[config.mk]
export PLATFORM = asap7
export DESIGN_NAME = mult_req_arbiter
export DESIGN_NICKNAME = d
export VERILOG_FILES = /design/src/rtl/mult_req_arbiter.sv
export SDC_FILE = /design/constraint.sdc
export NUM_CORES = 1
export LEC_CHECK = 0
export ABC_AREA = 0
export ABC_CLOCK_PERIOD_IN_PS = 390
export BUFFER_PORTS_ARGS = -buffer_cell BUFx2_ASAP7_75t_R
export CORE_ASPECT_RATIO = 1.2
export CORE_MARGIN = 1
export CORE_UTILIZATION = 35
export CORNER = TC
export CTS_CLUSTER_DIAMETER = 40
export DETAILED_ROUTE_END_ITERATION = 7
export RECOVER_POWER = 100
export SLEW_MARGIN = 10
export SYNTH_ARGS = -nofsm -noshare
export SYNTH_HDL_FRONTEND = slang
export SYNTH_SLANG_ARGS = --single-unit
[constraint.sdc]
# times in ps, capacitances in fF
create_clock -name clk -period 390 [get_ports clk]
set_input_delay 78 -clock clk [delete_from_list [all_inputs] [get_ports clk]]
set_output_delay 78 -clock clk [all_outputs]
set_load 2 [all_outputs]
[src/rtl/mult_req_arbiter.sv]
// mult_req_arbiter: shares one pipelined WxW multiplier among N_REQ requesters and tags
// each product with its requester ID. Build option MULT_ARB_FIXED_PRIO_EN: fixed priority.
module mult_req_arbiter #(
  parameter int N_REQ   = 4,
  parameter int W       = 4,
  parameter int LATENCY = 4,
  parameter int ID_W    = $clog2(N_REQ)
) (
  input  logic               clk,
  input  logic               reset,
  input  logic [N_REQ-1:0]   req_valid,
  input  logic [N_REQ*W-1:0] req_a,
  input  logic [N_REQ*W-1:0] req_b,
  output logic [N_REQ-1:0]   req_ready,
  output logic               m_start,
  output logic [W-1:0]       m_a,
  output logic [W-1:0]       m_b,
  input  logic [2*W-1:0]     m_product,
  input  logic               m_valid,
  output logic               rsp_valid,
  output logic [ID_W-1:0]    rsp_id,
  output logic [2*W-1:0]     rsp_product,
  output logic               err_sticky
);

  localparam logic [ID_W-1:0] LAST_ID = ID_W'(N_REQ - 1);

  function automatic logic [ID_W-1:0] next_id(input logic [ID_W-1:0] id);
    return (id == LAST_ID) ? '0 : id + 1'b1;
  endfunction

  logic [N_REQ-1:0] w_grant;
  logic             w_xfer;
  logic [ID_W-1:0]  w_win_id;
  logic [ID_W-1:0]  w_scan_start;
  logic [W-1:0]     w_op_a;
  logic [W-1:0]     w_op_b;

`ifdef MULT_ARB_FIXED_PRIO_EN
  assign w_scan_start = '0;
`else
  logic [ID_W-1:0] r_last_grant;

  assign w_scan_start = next_id(r_last_grant);

  always_ff @(posedge clk) begin
    if (reset) begin
      r_last_grant <= LAST_ID;
    end else if (w_xfer) begin
      r_last_grant <= w_win_id;
    end
  end
`endif

  // Walk the requesters once, starting at the scan origin and wrapping at N_REQ.
  always_comb begin
    logic [ID_W-1:0] scan;
    logic            found;
    scan     = w_scan_start;
    found    = 1'b0;
    w_win_id = '0;
    for (int k = 0; k < N_REQ; k++) begin
      if (!found && req_valid[scan]) begin
        found    = 1'b1;
        w_win_id = scan;
      end
      scan = next_id(scan);
    end
    w_xfer  = found && !reset;
    w_grant = '0;
    if (w_xfer) begin
      w_grant[w_win_id] = 1'b1;
    end
  end

  assign req_ready = w_grant;

  always_comb begin
    w_op_a = '0;
    w_op_b = '0;
    for (int k = 0; k < N_REQ; k++) begin
      if (w_win_id == ID_W'(k)) begin
        w_op_a = req_a[k*W +: W];
        w_op_b = req_b[k*W +: W];
      end
    end
  end

  logic            r_start;
  logic [W-1:0]    r_a;
  logic [W-1:0]    r_b;
  logic [ID_W-1:0] r_issue_id;

  always_ff @(posedge clk) begin
    if (reset) begin
      r_start    <= 1'b0;
      r_a        <= '0;
      r_b        <= '0;
      r_issue_id <= '0;
    end else begin
      r_start <= w_xfer;
      if (w_xfer) begin
        r_a        <= w_op_a;
        r_b        <= w_op_b;
        r_issue_id <= w_win_id;
      end
    end
  end

  assign m_start = r_start;
  assign m_a     = r_a;
  assign m_b     = r_b;

  // The last stage lines up with the cycle the multiplier should raise m_valid.
  logic [LATENCY-1:0] r_tag_v;
  logic [ID_W-1:0]    r_tag_id [LATENCY];
  logic               w_exp_v;
  logic [ID_W-1:0]    w_exp_id;

  always_ff @(posedge clk) begin
    if (reset) begin
      r_tag_v <= '0;
      for (int k = 0; k < LATENCY; k++) begin
        r_tag_id[k] <= '0;
      end
    end else begin
      r_tag_v[0]  <= r_start;
      r_tag_id[0] <= r_issue_id;
      for (int k = 1; k < LATENCY; k++) begin
        r_tag_v[k]  <= r_tag_v[k-1];
        r_tag_id[k] <= r_tag_id[k-1];
      end
    end
  end

  assign w_exp_v  = r_tag_v[LATENCY-1];
  assign w_exp_id = r_tag_id[LATENCY-1];

  logic            r_rsp_valid;
  logic [ID_W-1:0] r_rsp_id;
  logic [2*W-1:0]  r_rsp_product;
  logic            r_err;

  always_ff @(posedge clk) begin
    if (reset) begin
      r_rsp_valid   <= 1'b0;
      r_rsp_id      <= '0;
      r_rsp_product <= '0;
      r_err         <= 1'b0;
    end else begin
      r_rsp_valid <= w_exp_v;
      r_rsp_id    <= w_exp_id;
      if (w_exp_v) begin
        r_rsp_product <= m_product;
      end
      if (m_valid != w_exp_v) begin
        r_err <= 1'b1;
      end
    end
  end

  assign rsp_valid   = r_rsp_valid;
  assign rsp_id      = r_rsp_id;
  assign rsp_product = r_rsp_product;
  assign err_sticky  = r_err;

endmodule
* After elaboration in Yosys (flattened, before gate mapping)
Memory sizes are Yosys's and may differ from the RTL's. A register that Yosys moved wholly into a read port is not among the register bits.
Cells that the tools add are included.
** Operators by class
- Bitwise gates (word level) :: 4
- Equal/unequal tests :: 8
- Mux-type cells :: 38
- Add/subtract/negate cells :: 4
- $lt $le $gt $ge :: 6
- Reduce and logical (&&, ||, !) cells :: 10
** Operator list (count)
- $mux W4 :: 9
- $mux W2 :: 12
- $lt A2 B3 Y1 const B :: 5
- $eq A2 B2 Y1 const B :: 6
- $mux W1 :: 12
- $add A2 B1 Y2 const B :: 4
- $bmux W1 S2 :: 4
- $logic_and A1 B1 Y1 :: 5
- $logic_not A1 Y1 :: 4
- $or A1 B1 Y1 :: 4
- $demux W1 S2 :: 1
- $eq A2 B1 Y1 const B :: 1
- $ge A2 B1 Y1 const B :: 1
- $logic_not A2 Y1 :: 1
- $ne A1 B1 Y1 :: 1
** Word-level totals
- Bits in writable memories :: 8
- Flip-flop bits (word level) :: 27
- Output and inout bits :: 25
- Memories kept :: 1
- Word-level logic and storage cells :: 80
** Memory list
- r_tag_id :: words 4, width 2, read ports 4, clocked after Yosys merged registers in 1, wr ports 4, RTL line 116 : logic [ID_W-1:0] r_tag_id [LATENCY];

* Depth between registers and ports, before layout
Gate-level depths: netlist (run 1).
- Word-level depth :: 19
- Depth in mapped cells :: 7

* Worst setup path before layout (run 1)
No wires, ideal clock.
- Path type :: input to output
- Start point :: input req_valid[0]
- End point :: output req_ready[3]
- Setup slack :: 62.8 ps
- Arrival :: 249.2 ps
- Data required time :: 312.0 ps
- Stages :: 5
- Cell sequence :: INVx1 BUFx2 AND4x1 NOR3x1 AND2x2
** Between the ends
- Cells in the longest elaborated chain, start to end :: 17
- Elaborated cells between the ends (all ways) :: 29
- Classes of those cells :: order compare (2); mux (19); reduce/logical (8)
** RTL lines
- from (decl) :: RTL line 11 : input logic [N_REQ-1:0] req_valid,
- $bmux W1 S2 :: RTL line 63 : if (!found && req_valid[scan]) begin
- $mux W1 (not written as such) :: RTL line 63
- $mux W1 :: RTL line 63
- $logic_not A1 Y1 :: RTL line 63
- $logic_and A1 B1 Y1 :: RTL line 63
- $mux W1 :: RTL line 63
- $logic_not A1 Y1 :: RTL line 63
- $logic_and A1 B1 Y1 :: RTL line 63
- $mux W1 :: RTL line 63
- $logic_not A1 Y1 :: RTL line 63
- $logic_and A1 B1 Y1 :: RTL line 63
- $mux W2 :: RTL line 63
- $lt A2 B3 Y1 (not written as such) or $ge A2 B1 Y1 (tied branches) :: RTL line 72 : w_grant[w_win_id] = 1'b1;
- $logic_and A1 B1 Y1 (not written as such) :: RTL line 72
- $mux W1 (not written as such) :: RTL line 72
- $demux W1 S2 :: RTL line 72
- $mux W4 (*) :: RTL line 71 : if (w_xfer) begin
- to (decl) :: RTL line 14 : output logic [N_REQ-1:0] req_ready,
Every way passes the cells marked *; elsewhere a longest branch is shown, timed or not. The select of a mux whose other input is x is not followed.

* Worst setup path after layout (run 1)
- Start point :: register r_last_grant[1]
- End point :: output req_ready[0]
** Between the ends
- Cells in the longest elaborated chain, start to end :: 19
- Elaborated cells between the ends (all ways) :: 41
- Classes of those cells :: add/sub (4); order compare (2); eq/ne (4); mux (23); reduce/logical (8)
** RTL lines
- from (decl) :: RTL line 42 : logic [ID_W-1:0] r_last_grant;
- from (signal assigned) :: RTL line 50 : r_last_grant <= w_win_id;
- $add A2 B1 Y2 or $eq A2 B2 Y1 (tied branches) :: RTL line 29 : return (id == LAST_ID) ? '0 : id + 1'b1;
- $mux W2 (*) :: RTL line 29
- branches (longest 16 deep; another with $lt A2 B3 Y1)
- $mux W4 (*) :: RTL line 71
Mark *: on every way between the ends. The select of a mux whose other input is x is not followed.

==> results of run 1 <==
==> cell usage after synthesis <==
library cell,n
AO32x1_ASAP7_75t_R,9
XNOR2x2_ASAP7_75t_R,1
NAND2x1_ASAP7_75t_R,12
OA211x2_ASAP7_75t_R,18
AOI221x1_ASAP7_75t_R,8
AO22x2_ASAP7_75t_R,1
OAI21x1_ASAP7_75t_R,8
OR2x2_ASAP7_75t_R,3
AND4x1_ASAP7_75t_R,2
OA21x2_ASAP7_75t_R,2
AND3x1_ASAP7_75t_R,2
AO21x1_ASAP7_75t_R,3
AO221x1_ASAP7_75t_R,8
DFFHQNx1_ASAP7_75t_R,37
BUFx12f_ASAP7_75t_R,1
NOR3x1_ASAP7_75t_R,1
OR4x2_ASAP7_75t_R,1
BUFx4f_ASAP7_75t_R,1
AND5x1_ASAP7_75t_R,1
AO222x2_ASAP7_75t_R,8
AO221x2_ASAP7_75t_R,1
AND2x4_ASAP7_75t_R,1
OR3x1_ASAP7_75t_R,2
AND2x2_ASAP7_75t_R,26
BUFx6f_ASAP7_75t_R,5
BUFx2_ASAP7_75t_R,10
INVx1_ASAP7_75t_R,30
NOR2x1_ASAP7_75t_R,17
==> stage by stage <==
step	worst slack [ps]	hold slack [ps]	util	instance area, um2	total power [uW]
3_3_place_gp	42.9	48.8	0.441	35.6	202
5_1_grt	0.492	39.6	0.451	36.4	267
2_1_floorplan	62.8	48.9	-	29.3	186
3_5_place_dp	43.0	49.3	0.441	35.6	203
4_1_cts	1.65	43.9	0.449	36.3	260
6_report	12.7	44.3	0.451	36.4	259
==> power by group through the flow <==
stage          Sequential, uW  Combinational (uW)  Clock, uW
2_1_floorplan             129                56.4          0
3_3_place_gp              130                72.4          0
3_5_place_dp              130                72.6          0
4_1_cts                   125                72.7       61.7
5_1_grt                   125                77.1       65.1
6_report                  125                73.2       60.5
==> per-layer routing <==
| metal | track usage | part of all wire | vias up |
|---|---|---|---|
| M1 | - | - | 929 |
| M2 | 0.133 | 0.41 | 1152 |
| M3 | 0.102 | 0.43 | 128 |
| M4 | 0.0324 | 0.12 | 29 |
| M5 | 0.0230 | 0.044 | 0 |
| M6 | 0 | 0 | 0 |
| M7 | 0 | 0 | - |
==> critical path, cell delays in order (launching register included) <==
cell and delay (ps):
DFFHQNx2_ASAP7_75t_R 74, INVx1_ASAP7_75t_R 24, AO21x1_ASAP7_75t_R 21, AO32x1_ASAP7_75t_R 31, BUFx3_ASAP7_75t_R 29, AND5x1_ASAP7_75t_R 43, BUFx2_ASAP7_75t_R 24
==> final cells by class <==
class,count,area share
multi-input cells,135,0.422
flip-flops and latches,37,0.297
repair buffers,83,0.170
well taps,72,0.0576
inverters,30,0.0360
clock buffers,6,0.0156
clock inverters,1,0.00200
==> what timing repair did <==
item / 4_1_cts / 5_1_grt
setup buffers: 0 / 2
gates resized for setup: 0 / 1
endpoints found under the setup margin: 0 / 4
==> worst min path at each step <==
stage | startpoint | end | slack, ps
2_1_floorplan | r_tag_id[0][0]$_SDFF_PP0_ | r_tag_id[1][0]$_SDFF_PP0_ | 49
3_3_place_gp | r_tag_id[0][1]$_SDFF_PP0_ | r_tag_id[1][1]$_SDFF_PP0_ | 49
3_5_place_dp | r_tag_id[1][0]$_SDFF_PP0_ | r_tag_id[2][0]$_SDFF_PP0_ | 49
4_1_cts | reset | r_tag_id[0][1]$_SDFF_PP0_ | 44
5_1_grt | reset | r_tag_id[0][1]$_SDFF_PP0_ | 40
6_report | reset | r_tag_id[0][1]$_SDFF_PP0_ | 44
==> registers in the layout, indices dropped and copies added (netlist names) <==
| register | cells |
|---|---|
| err_sticky | 1 |
| m_a | 4 |
| m_b | 4 |
| m_start | 1 |
| r_issue_id | 2 |
| r_last_grant | 2 |
| r_tag_id | 8 |
| r_tag_v | 4 |
| rsp_id | 2 |
| rsp_product | 8 |
| rsp_valid | 1 |
==> cell families (layout without fill, tap and decap cells) <==
kind of cell | Yosys count | in the layout | synth area share
AOI/OAI and AO/OA | 66 | 66 | 0.309
xor gates and xnor gates | 1 | 1 | 0.00547
buffers and inverters | 47 | 120 | 0.107
DFF | 37 | 37 | 0.368
and+or+nand+nor | 68 | 68 | 0.210
==> results, run 1 <==
- The post-placement cell count is 355.
- The terminus of the critical flop-to-flop path is m_a[3]$_SDFFE_PP0P_.
- The share of total power dissipated in the clock network is 0.234.
- For the pin with the worst max-slew slack, the measured transition is 148 ps.
- CTS placed an instance of BUFx2_ASAP7_75t_R at the clock tree root.
- The flow ran to the end, and the final reports show no timing, DRC or antenna violations.
- The count of different cell masters after synthesis is 28.
- The share of cells above drive strength 1 is 0.521.
- For this run, the total global-route usage over all layers was measured as 0.0587.
- For this design the total switching power over the nets is 75.3 uW.
- After detailed routing, the number of vias per cell comes to 6.15.
- The aggregate negative setup slack is 0 ps.
- The commonest non-fill, non-tap cell in the layout is BUFx2_ASAP7_75t_R.
- The most critical setup path has its startpoint at r_last_grant[1]$_SDFFE_PP1P_.
- From bottom edge to top edge, the die measures 12.0 um.
- The number of instances on the worst hold path is 2.
- The worst setup path endpoint is req_ready[0].
- For the worst setup path, the data required time is 312 ps.
- The floorplan step defined a die boundary enclosing 125 um2.
- The post-route clock skew is 4.45 ps.
- The number of filler cells placed in the layout is 424.
- The number of warnings issued by yosys is 1.
- The wire length on M2 is 243 um.
- The number of endpoints with negative hold slack in the final report came to 0.
- The core box area is 80.8 um2.
- In this run the register-to-register setup slack is 91 ps.
- The highest fanout seen on the critical path is 12.
- The number of antenna diodes in the final layout is 0.
- Once detail routing completed, the nets flagged for antenna violations numbered 0.
- Setup repair after global routing left no endpoint under its margin.
- The number of global-route vias before repair is 2099.
- After clock tree synthesis, the clock-pin slew on the worst setup and hold paths is 33 ps.
- The footprint of the multi-input gates is 15.4 um2.
- The number of clock buffers inserted by TritonCTS is 5.
- Subtracting the final worst setup slack from the clock period gives 377 ps.
- The number of cells in the finished layout apart from fillers is 364.
- At the worst endpoint, the arrival time is 299 ps.
- Summed over all cells, the static leakage comes to 0.0293 uW.
- The type of the tightest min-delay check is in -> reg.
- TritonCTS built the clock tree.
- For this block, the initial DRC count from the detailed router was 33.
- The starting utilization of the core area is 0.363.
- The share of total power consumed by net switching is 0.291.
- Clock latency on the worst-skew pair, taken at its later pin, is 52 ps.
- In this run the tightest slew margin relative to its limit is 0.537.
- The share of total power dissipated in sequential elements is 0.483.
- VDD sags by at most 0.00138 V.
- Entering global routing, the biggest net connects 19 pins.
- The die extent in x is 10.4 um.
- Synthesis produced a netlist with a net count of 266.
- The setup path with the least slack is of type reg -> out.
- The area of the mapped netlist is 29.3 um2.
- The final layout net count is 339.
- The start of the worst register-to-register path is r_last_grant[1]$_SDFFE_PP1P_.
- Setup violations remaining at the end of the flow were counted as 0.
- Relative to the synthesized area, the layout overhead comes to 24.2%.
- The largest total area in the synthesized netlist belongs to DFFHQNx1_ASAP7_75t_R.
- The number of hold buffers added after CTS was 0.
- For this design, the sink count on the clock tree is 37.
- Synthesis handed over a netlist of 219 instances.
- The share of Yosys cell area claimed by the top area cell type is 0.368.
- The half-perimeter wire length after detailed placement is 469 um.
- After synthesis, the cell types taking the most area are DFFHQNx1_ASAP7_75t_R 37%, AND2x2_ASAP7_75t_R 7.8%, OA211x2_ASAP7_75t_R 7.2%.
- The internal power of the cells totals 183 uW.
- Of the available clock period, the critical path in the final layout requires 0.967.
- The max-capacitance violation count is 0.
- The total count of max-transition violations in the final report is 0.
- Power spread over the standard cell area amounts to 7100 nW/um2.
- Pin placement for this block handled 72 I/O pins.
- In the detailed route, the total length drawn on M3 is 255 um.
- The mean instance size in the synthesized netlist is 0.134 um2.
- The H-tree was split into 2 levels.
- The number of cells on the worst reg-to-reg path is 6.
- The DRC violation count after routing is 0.
- The total overflow reported by the global router is 0.
- The part of the power in combinational logic is 0.283.
- The wire length after detailed routing is 593 um.
- No sink is reached through more buffers than the 2 on the longest clock path.
- The timing-limited maximum frequency is 2650 MHz.
- The placer congestion estimate is 0.494.
- Summing all flip-flop and latch instances after layout gives 10.8 um2.
- After detailed routing, the M4 layer carries 69 um of wire.
- The first-pass GRT wire length is 969 um.
- The fraction of the yosys area taken by sequential cells is 0.368.
- The first-pass iteration count of the detailed router is 3.
- The standard-cell row count is 36.
- The number of storage elements in the synthesis netlist is 37.
- The sort of element at the start of the critical path is a register.
- The total of buffers placed on input and output ports is 71.
- Dividing the detail-routed wire length by the instance count gives 1.63 um.
- In the layout the commonest cells are 78 x BUFx2_ASAP7_75t_R, 36 x DFFHQNx1_ASAP7_75t_R, 30 x INVx1_ASAP7_75t_R.
- Summing over every cut layer, the via total after detailed routing is 2238.
- STA classifies the critical path endpoint as a primary output.
Power figures use the tool's default switching activity.
==> run 2, diff against run 1 <==
--- a/config.mk
+++ b/config.mk
@@ -6,7 +6,7 @@
 export NUM_CORES = 1
 export LEC_CHECK = 0
 export ABC_AREA = 0
-export ABC_CLOCK_PERIOD_IN_PS = 390
+export ABC_CLOCK_PERIOD_IN_PS = 480
 export BUFFER_PORTS_ARGS = -buffer_cell BUFx2_ASAP7_75t_R
 export CORE_ASPECT_RATIO = 1.2
 export CORE_MARGIN = 1
@@ -14,6 +14,7 @@
 export CORNER = TC
 export CTS_CLUSTER_DIAMETER = 40
 export DETAILED_ROUTE_END_ITERATION = 7
+export PLACE_DENSITY = 0.63
 export RECOVER_POWER = 100
 export SLEW_MARGIN = 10
 export SYNTH_ARGS = -nofsm -noshare
==> constraint.sdc (replaced) <==
# times in ps, capacitances in fF
create_clock -name clk -period 480 [get_ports clk]
set_input_delay 96 -clock clk [delete_from_list [all_inputs] [get_ports clk]]
set_output_delay 96 -clock clk [all_outputs]
set_load 2 [all_outputs]
==> results, run 2 (synthesized netlist as in run 1, its figures left out) <==
- The flow ran to the end, and the final reports show no timing, DRC or antenna violations.
- The register-to-register setup slack is 169 ps (+77 ps).
- The number of filler cells placed in the layout is 438 (+3.3%).
- The smallest clock period supported by the final layout is computed as 424 ps.
- The sort of element at the start of the critical path is an input pin.
- The global-route total usage across every layer came to 0.0586 (-0.000148).
- The total overflow reported by the global router is 0 (unchanged).
- The share of cells above drive strength 1 is 0.509 (-0.0118).
- The signed area change from the synthesized netlist to the final layout is 23.5%.
- The arrival time at the worst endpoint is 328 ps (+29 ps).
- The highest fanout seen on the critical path is 11 (-1).
- The first-pass iteration count of the detailed router is 4 (+1).
- The total number of H-tree levels is 2 (unchanged).
- The leakage power is 0.0290 uW (-1.0%).
- The share of total power consumed by net switching is 0.278 (-0.0131).
- In this run the clock root is driven by a BUFx2_ASAP7_75t_R.
- The detail-routed via count per cell was 6.22 (+1.2%).
- The critical path is of the in -> out type.
- The global-route track usage on M3 is 0.0997 (-0.00194).
- The count of buffers added by post-CTS timing repair for setup is 0 (unchanged).
- The number of instances resized during post-cts repair is 0 (unchanged).
- The core box area came to 80.8 um2 (unchanged).
- The average wire per cell in the routed design is 1.64 um (+0.71%).
- The number of buffers and inverters on the critical path came to 3 (unchanged).
- The standard-cell row count was 36 (unchanged).
- The global-route track usage on M2 is 0.139 (+0.00602).
- The sink count of the clock tree is 37 (unchanged).
- The number of global-route vias before repair is 2145 (+2.2%).
- The starting utilization of the core area came to 0.363 (unchanged).
- The total count of max-transition violations in the final report is 0 (unchanged).
- The actual transition at the worst max-transition pin is 148 ps (-0.579 ps).
- The maximum number of pins on one net before global-route repair came to 20 (+1).
- The number of endpoints with negative hold slack in the final report is 0 (unchanged).
- Setup repair after global routing left no endpoint under its margin.
- The post-detailed-route count of antenna-violating nets is 0 (unchanged).
- The sequential cell fraction of total power is 0.450 (-0.033).
- On the critical path, the stage with the largest delay is an instance of AO221x1_ASAP7_75t_R.
- TritonCTS built the clock tree.
- The worst slew slack as a fraction of its limit is 0.539 (+0.00181).
- For this run, the top clock speed supported by timing is 2360 MHz.
- STA classifies the critical path endpoint as a primary output.
- The largest voltage drop on the vdd net came to 0.00125 V (-9.7%).
- The area taken by flip-flops and latches is 10.8 um2 (-0.14%).
- The total of buffers placed on input and output ports is 71 (unchanged).
- The number of DRC markers after the initial detailed-route iteration came to 69 (+110%).
- The kind of cell with the highest combined delay on the critical path is buffers and inverters.
- The wire length after detailed routing came to 589 um (-0.67%).
- The number of clock buffers inserted by TritonCTS was 5 (unchanged).
- The library cells used most frequently in the layout, excluding fill and tap cells, are 79 x BUFx2_ASAP7_75t_R, 37 x DFFHQNx1_ASAP7_75t_R, 30 x INVx1_ASAP7_75t_R.
- The post-route clock skew is 5.04 ps (+0.600 ps).
- The library cell used most frequently in the layout, excluding fill and tap cells, is BUFx2_ASAP7_75t_R.
- The floorplan die area was 125 um2 (unchanged).
- The pre-CTS worst setup slack is 58.1 ps (+15.1 ps).
- The I/O pin count is 72 (unchanged).
- The part of the power in combinational logic is 0.255 (-0.028).
- The clock latency at the later pin of the worst-skew pair is 53 ps (about the same).
- In this run the most used layer during global routing was M2.
- The half-perimeter wire length after detailed placement is 461 um (-1.8%).
- The count of hold buffers inserted by post-cts repair was 0 (unchanged).
- The net switching power is 62.8 uW (-17%).
- The required time of the critical path is 384 ps (+72 ps).
- The internal power contribution is 163 uW (-11%).
- The total number of vias is 2234 (-0.18%).
- The first-pass GRT wire length came to 969 um (unchanged).
- The DRC violation count after routing is 0 (unchanged).
- The final layout net count came to 333 (-1.8%).
- The aggregate negative setup slack came to 0 ps (unchanged).
- The M4 routing resource usage after global routing was 0.0256 (-0.00673).
- The power share of the clock group was 0.295 (+0.061).
- The final critical-path setup slack is 56.0 ps (+43.3 ps).
- The vertical die dimension is 12.0 um (unchanged).
- The signal on the critical path passes through BUFx2 > INVx1 > AND3x1 > AO221x1 > AND3x1 > BUFx2.
- The biggest cell delay along the critical path was 57 ps (-17 ps).
- The clock edge transition at the registers on the reported setup and hold paths came to 35 ps (+2 ps).
- The total power divided by cell area was 6240 nW/um2 (-12%).
- The number of diodes is 0 (unchanged).
- The footprint of the multi-input gates is 15.4 um2 (unchanged).
- Of the available clock period, the critical path in the final layout requires 0.883.
- The total setup violations reported at the end of the flow is 0 (unchanged).
- The die extent in x is 10.4 um (unchanged).
- The path class of the tightest hold or removal check is reg -> reg.
- The placer congestion estimate came to 0.493 (-0.32%).
- The max-capacitance violation count is 0 (unchanged).
- The largest buffer count on any clock path is 2 (unchanged).
==> run 2: changes by cell type in the layout (fill, tap and decap cells not counted), sizes merged <==
cell	delta
BUF	-5
==> run 2: final cells by class <==
cell class / instances / share of cell area
tap: 72 / 0.0580
clock inverter: 1 / 0.00201
clock buffer: 7 / 0.0254
multi-input combinational: 135 / 0.424
inverter: 30 / 0.0362
sequential: 37 / 0.298
timing repair buffer: 77 / 0.156
==> run 2: power groups by stage <==
stage	Combinational, uW	Clock, uW	Sequential, uW
global placement	57.9	0	106
floorplan	45.8	0	105
finish	57.6	66.7	102
CTS	58.2	67.9	102
detailed placement	58.1	0	106
global route	60.5	70.7	102
==> run 2: stage by stage <==
stage | utilization | hold slack [ps] | cells | power [uW] | area (um2)
finish | 0.448 | 45.0 | 359 | 226 | 36.2
global route | 0.448 | 45.8 | 359 | 233 | 36.2
CTS | 0.449 | 45.1 | 359 | 228 | 36.3
detailed placement | 0.437 | 49.1 | 351 | 164 | 35.3
global placement | 0.437 | 49.0 | 351 | 164 | 35.3
floorplan | - | 48.9 | 219 | 151 | 29.3
==> run 2: worst paths after layout <==
kind,startpoint,endpoint,cells past startpoint
setup reg to reg,r_last_grant[1]$_SDFFE_PP1P_,m_a[3]$_SDFFE_PP0P_,6
hold reg to reg,r_tag_id[0][0]$_SDFF_PP0_,r_tag_id[1][0]$_SDFF_PP0_,1
setup / recovery,req_valid[2],req_ready[1],6
hold / removal,r_tag_id[0][0]$_SDFF_PP0_,r_tag_id[1][0]$_SDFF_PP0_,1
==> run 2: layer usage <==
layer,wire length (um),share of wire,vias to the layer above
M1,-,-,918
M2,255,0.43,1164
M3,248,0.42,122
M4,56,0.095,30
M5,28,0.048,0
M6,0,0,0
M7,0,0,-
==> run 3, diff against run 2 <==
--- a/config.mk
+++ b/config.mk
@@ -6,15 +6,15 @@
 export NUM_CORES = 1
 export LEC_CHECK = 0
 export ABC_AREA = 0
-export ABC_CLOCK_PERIOD_IN_PS = 480
-export BUFFER_PORTS_ARGS = -buffer_cell BUFx2_ASAP7_75t_R
+export ABC_CLOCK_PERIOD_IN_PS = 340
+export BUFFER_PORTS_ARGS = -buffer_cell BUFx3_ASAP7_75t_R
 export CORE_ASPECT_RATIO = 1.2
 export CORE_MARGIN = 1
 export CORE_UTILIZATION = 35
 export CORNER = TC
 export CTS_CLUSTER_DIAMETER = 40
 export DETAILED_ROUTE_END_ITERATION = 7
-export PLACE_DENSITY = 0.63
+export PLACE_DENSITY = 0.65
 export RECOVER_POWER = 100
 export SLEW_MARGIN = 10
 export SYNTH_ARGS = -nofsm -noshare
==> constraint.sdc (replaced) <==
# times in ps, capacitances in fF
create_clock -name clk -period 340 [get_ports clk]
set_input_delay 68 -clock clk [delete_from_list [all_inputs] [get_ports clk]]
set_output_delay 68 -clock clk [all_outputs]
set_load 2 [all_outputs]
==> results, run 3 (synthesized netlist as in run 1, its figures left out) <==
- The flow ran to the end, but the final reports show violations.
- The checks that failed: setup timing.
- The number of clock buffers inserted by TritonCTS came to 5 (unchanged).
- The worst slew slack as a fraction of its limit is 0.530 (-0.00844).
- The worst setup path is captured at a primary output.
- The total number of vias is 2291 (+2.6%).
- The post-detailed-route count of antenna-violating nets was 0 (unchanged).
- The buffer cell driving the clock tree root is BUFx2_ASAP7_75t_R.
- The total of buffers placed on input and output ports came to 71 (unchanged).
- The footprint of the multi-input gates was 15.6 um2 (+1.2%).
- The post-route clock skew was 4.98 ps (-0.0625 ps).
- The final-layout worst hold slack is 38.0 ps (-6.99 ps).
- The arrival time at the worst endpoint is 288 ps (-40 ps).
- TritonCTS built the clock tree.
- The average wire per cell in the routed design came to 1.61 um (-1.9%).
- Dividing the final minimum period by the clock period gives 1.05.
- The highest fanout seen on the critical path is 6 (-5).
- The final critical-path setup slack is -16.4 ps (-72.5 ps).
- The timing-limited maximum frequency is 2810 MHz.
- The max-capacitance violation count is 0 (unchanged).
- The leakage power is 0.0328 uW (+13%).
- The register-to-register setup slack came to 35 ps (-134 ps).
- The sort of element at the start of the critical path is a register.
- The starting utilization of the core area is 0.363 (unchanged).
- The vertical die dimension is 12.0 um (unchanged).
- The half-perimeter wire length after detailed placement is 475 um (+3.2%).
- Counting stages on the worst path, the most repeated cell is BUFx3_ASAP7_75t_R.
- The total cell area at the placement stage came to 37.0 um2 (+4.8%).
- The number of diodes is 0 (unchanged).
- The commonest non-fill, non-tap cell in the layout is BUFx3_ASAP7_75t_R.
- Setup repair after global routing could not meet its margin everywhere.
- The placer congestion estimate is 0.499 (+1.2%).
- The terminus of the critical flop-to-flop path is m_a[3]$_SDFFE_PP0P_.
- The total setup violations reported at the end of the flow is 4 (+4).
- The minimum clock period after layout is 356 ps.
- The total overflow reported by the global router is 0 (unchanged).
- The floorplan die area came to 125 um2 (unchanged).
- The maximum number of pins on one net before global-route repair was 19 (-5.0%).
- Leaving out fill and tap cells, the most frequent cells in the layout are 62 x BUFx3_ASAP7_75t_R, 36 x DFFHQNx1_ASAP7_75t_R, 29 x INVx1_ASAP7_75t_R, 29 x BUFx2_ASAP7_75t_R, 26 x AND2x2_ASAP7_75t_R.
- The area taken by flip-flops and latches is 10.8 um2 (+0.14%).
- The detail-routed via count per cell is 6.16 (-1.0%).
- The sink count of the clock tree was 37 (unchanged).
- The number of instances on the worst hold path is 2 (+1).
- The number of endpoints with negative hold slack in the final report came to 0 (unchanged).
- The number of cells on the worst reg-to-reg path is 6 (unchanged).
- The area growth from synthesis to layout is 30.7%.
- The total power divided by cell area is 8020 nW/um2 (+29%).
- The first-pass GRT wire length was 1000 um (+3.4%).
- The I/O pin count was 72 (unchanged).
- The worst hold path belongs to the class in -> reg.
- The number of global-route vias before repair is 2203 (+2.7%).
- The hold path startpoint is reset.
- The first-pass iteration count of the detailed router is 3 (-1).
- The share of cells above drive strength 1 was 0.543 (+0.0346).
- The largest voltage drop on the vdd net is 0.00205 V (+65%).
- The global-route total usage across every layer is 0.0603 (+0.00171).
- The largest buffer count on any clock path was 2 (unchanged).
- The total non-filler cell area in the finished layout is 38.3 um2 (+5.8%).
- The total power draw was 308 uW (+36%).
- The standard-cell row count is 36 (unchanged).
- Traced cell by cell, the critical path runs through INVx2 > AO21x1 > AO32x1 > BUFx3 > BUFx6f > AND3x1 > BUFx3.
- The total number of H-tree levels is 2 (unchanged).
- The clock edge transition at the registers on the reported setup and hold paths is 34 ps (about the same).
- The biggest cell delay along the critical path was 78 ps (+22 ps).
- The wire length after detailed routing is 599 um (+1.7%).
- The number of filler cells placed in the layout was 431 (-1.6%).
- The core box area is 80.8 um2 (unchanged).
- The clock latency at the later pin of the worst-skew pair is 52 ps (about the same).
- The hold path endpoint is r_tag_id[0][1]$_SDFF_PP0_.
- The worst register-to-register path begins at r_last_grant[1]$_SDFFE_PP1P_.
- The critical path in this run is classified as reg -> out.
- The aggregate negative setup slack is -43.8 ps (-43.8 ps).
- The actual transition at the worst max-transition pin is 150 ps (+2.70 ps).
- The final layout net count is 347 (+4.2%).
- The DRC violation count after routing is 0 (unchanged).
- The total count of max-transition violations in the final report is 0 (unchanged).
- The number of DRC markers after the initial detailed-route iteration is 72 (+4.3%).
- The required time of the critical path was 272 ps (-112 ps).
- The cell with the largest stage delay on the worst path is DFFHQNx2_ASAP7_75t_R.
- The die extent in x is 10.4 um (unchanged).
run 3: cell types whose count changed in the layout (fill, tap and decap cells not counted), sizes merged:
cell,change
BUF,+13
run 3: worst max-delay path: cells and delay by family, from the launching register on:
family	cells	cell delay (ps)
AOI/OAI and AO/OA	2	50
buffers and inverters	4	82
DFF	1	78
and+or+nand+nor	1	24
run 3: how the worst max path moves through the flow:
stage	from	end	slack, ps	depth (start not counted)
global route	r_last_grant[1]$_SDFFE_PP1P_	req_ready[1]	-27	7
finish	r_last_grant[1]$_SDFFE_PP1P_	req_ready[1]	-16	7
floorplan	r_last_grant[1]$_SDFFE_PP1P_	req_ready[0]	28	6
global placement	req_valid[3]	req_ready[0]	25	7
detailed placement	req_valid[3]	req_ready[2]	24	7
CTS	r_last_grant[1]$_SDFFE_PP1P_	req_ready[1]	-15	7
run 3: power breakdown:
group	internal, uW	switching, uW	total [uW]
combinational	51.5	43.3	94.8
sequential	139	4.05	143
clock	28.5	40.7	69.2
total	219	88.0	308
run 3: layout make-up:
cell class,count,area share
timing repair buffer,91,0.206
tap,72,0.0548
clock buffer,6,0.0148
clock inverter,1,0.00190
inverter,30,0.0346
sequential,37,0.282
multi-input combinational,135,0.406
run 3: stage by stage:
step	std cells	setup WS (ps)	utilization
final	372	-16.4	0.474
after global routing	372	-27.1	0.474
after CTS	371	-15.0	0.477
after detailed placement	358	23.9	0.458
after global placement	358	24.9	0.458
after floorplan	219	28.4	-
run 3: timing repair:
| action | 4_1_cts | 5_1_grt |
|---|---|---|
| hold buffers | 0 | 0 |
| setup buffers | 6 | 1 |
| gates resized for setup | 6 | 1 |
| pin swaps | 1 | 2 |
| setup endpoints to repair | 4 | 4 |
run 3: routing by layer:
layer  share of wire  routed length (um)  GRT usage  vias to the layer above
M7                 0                   0          0                        -
M6                 0                   0          0                        0
M5             0.047                  28     0.0243                        0
M4              0.10                  60     0.0295                       31
M3              0.45                 271      0.108                      118
M2              0.40                 238      0.136                     1197
M1                 -                   -          -                      945
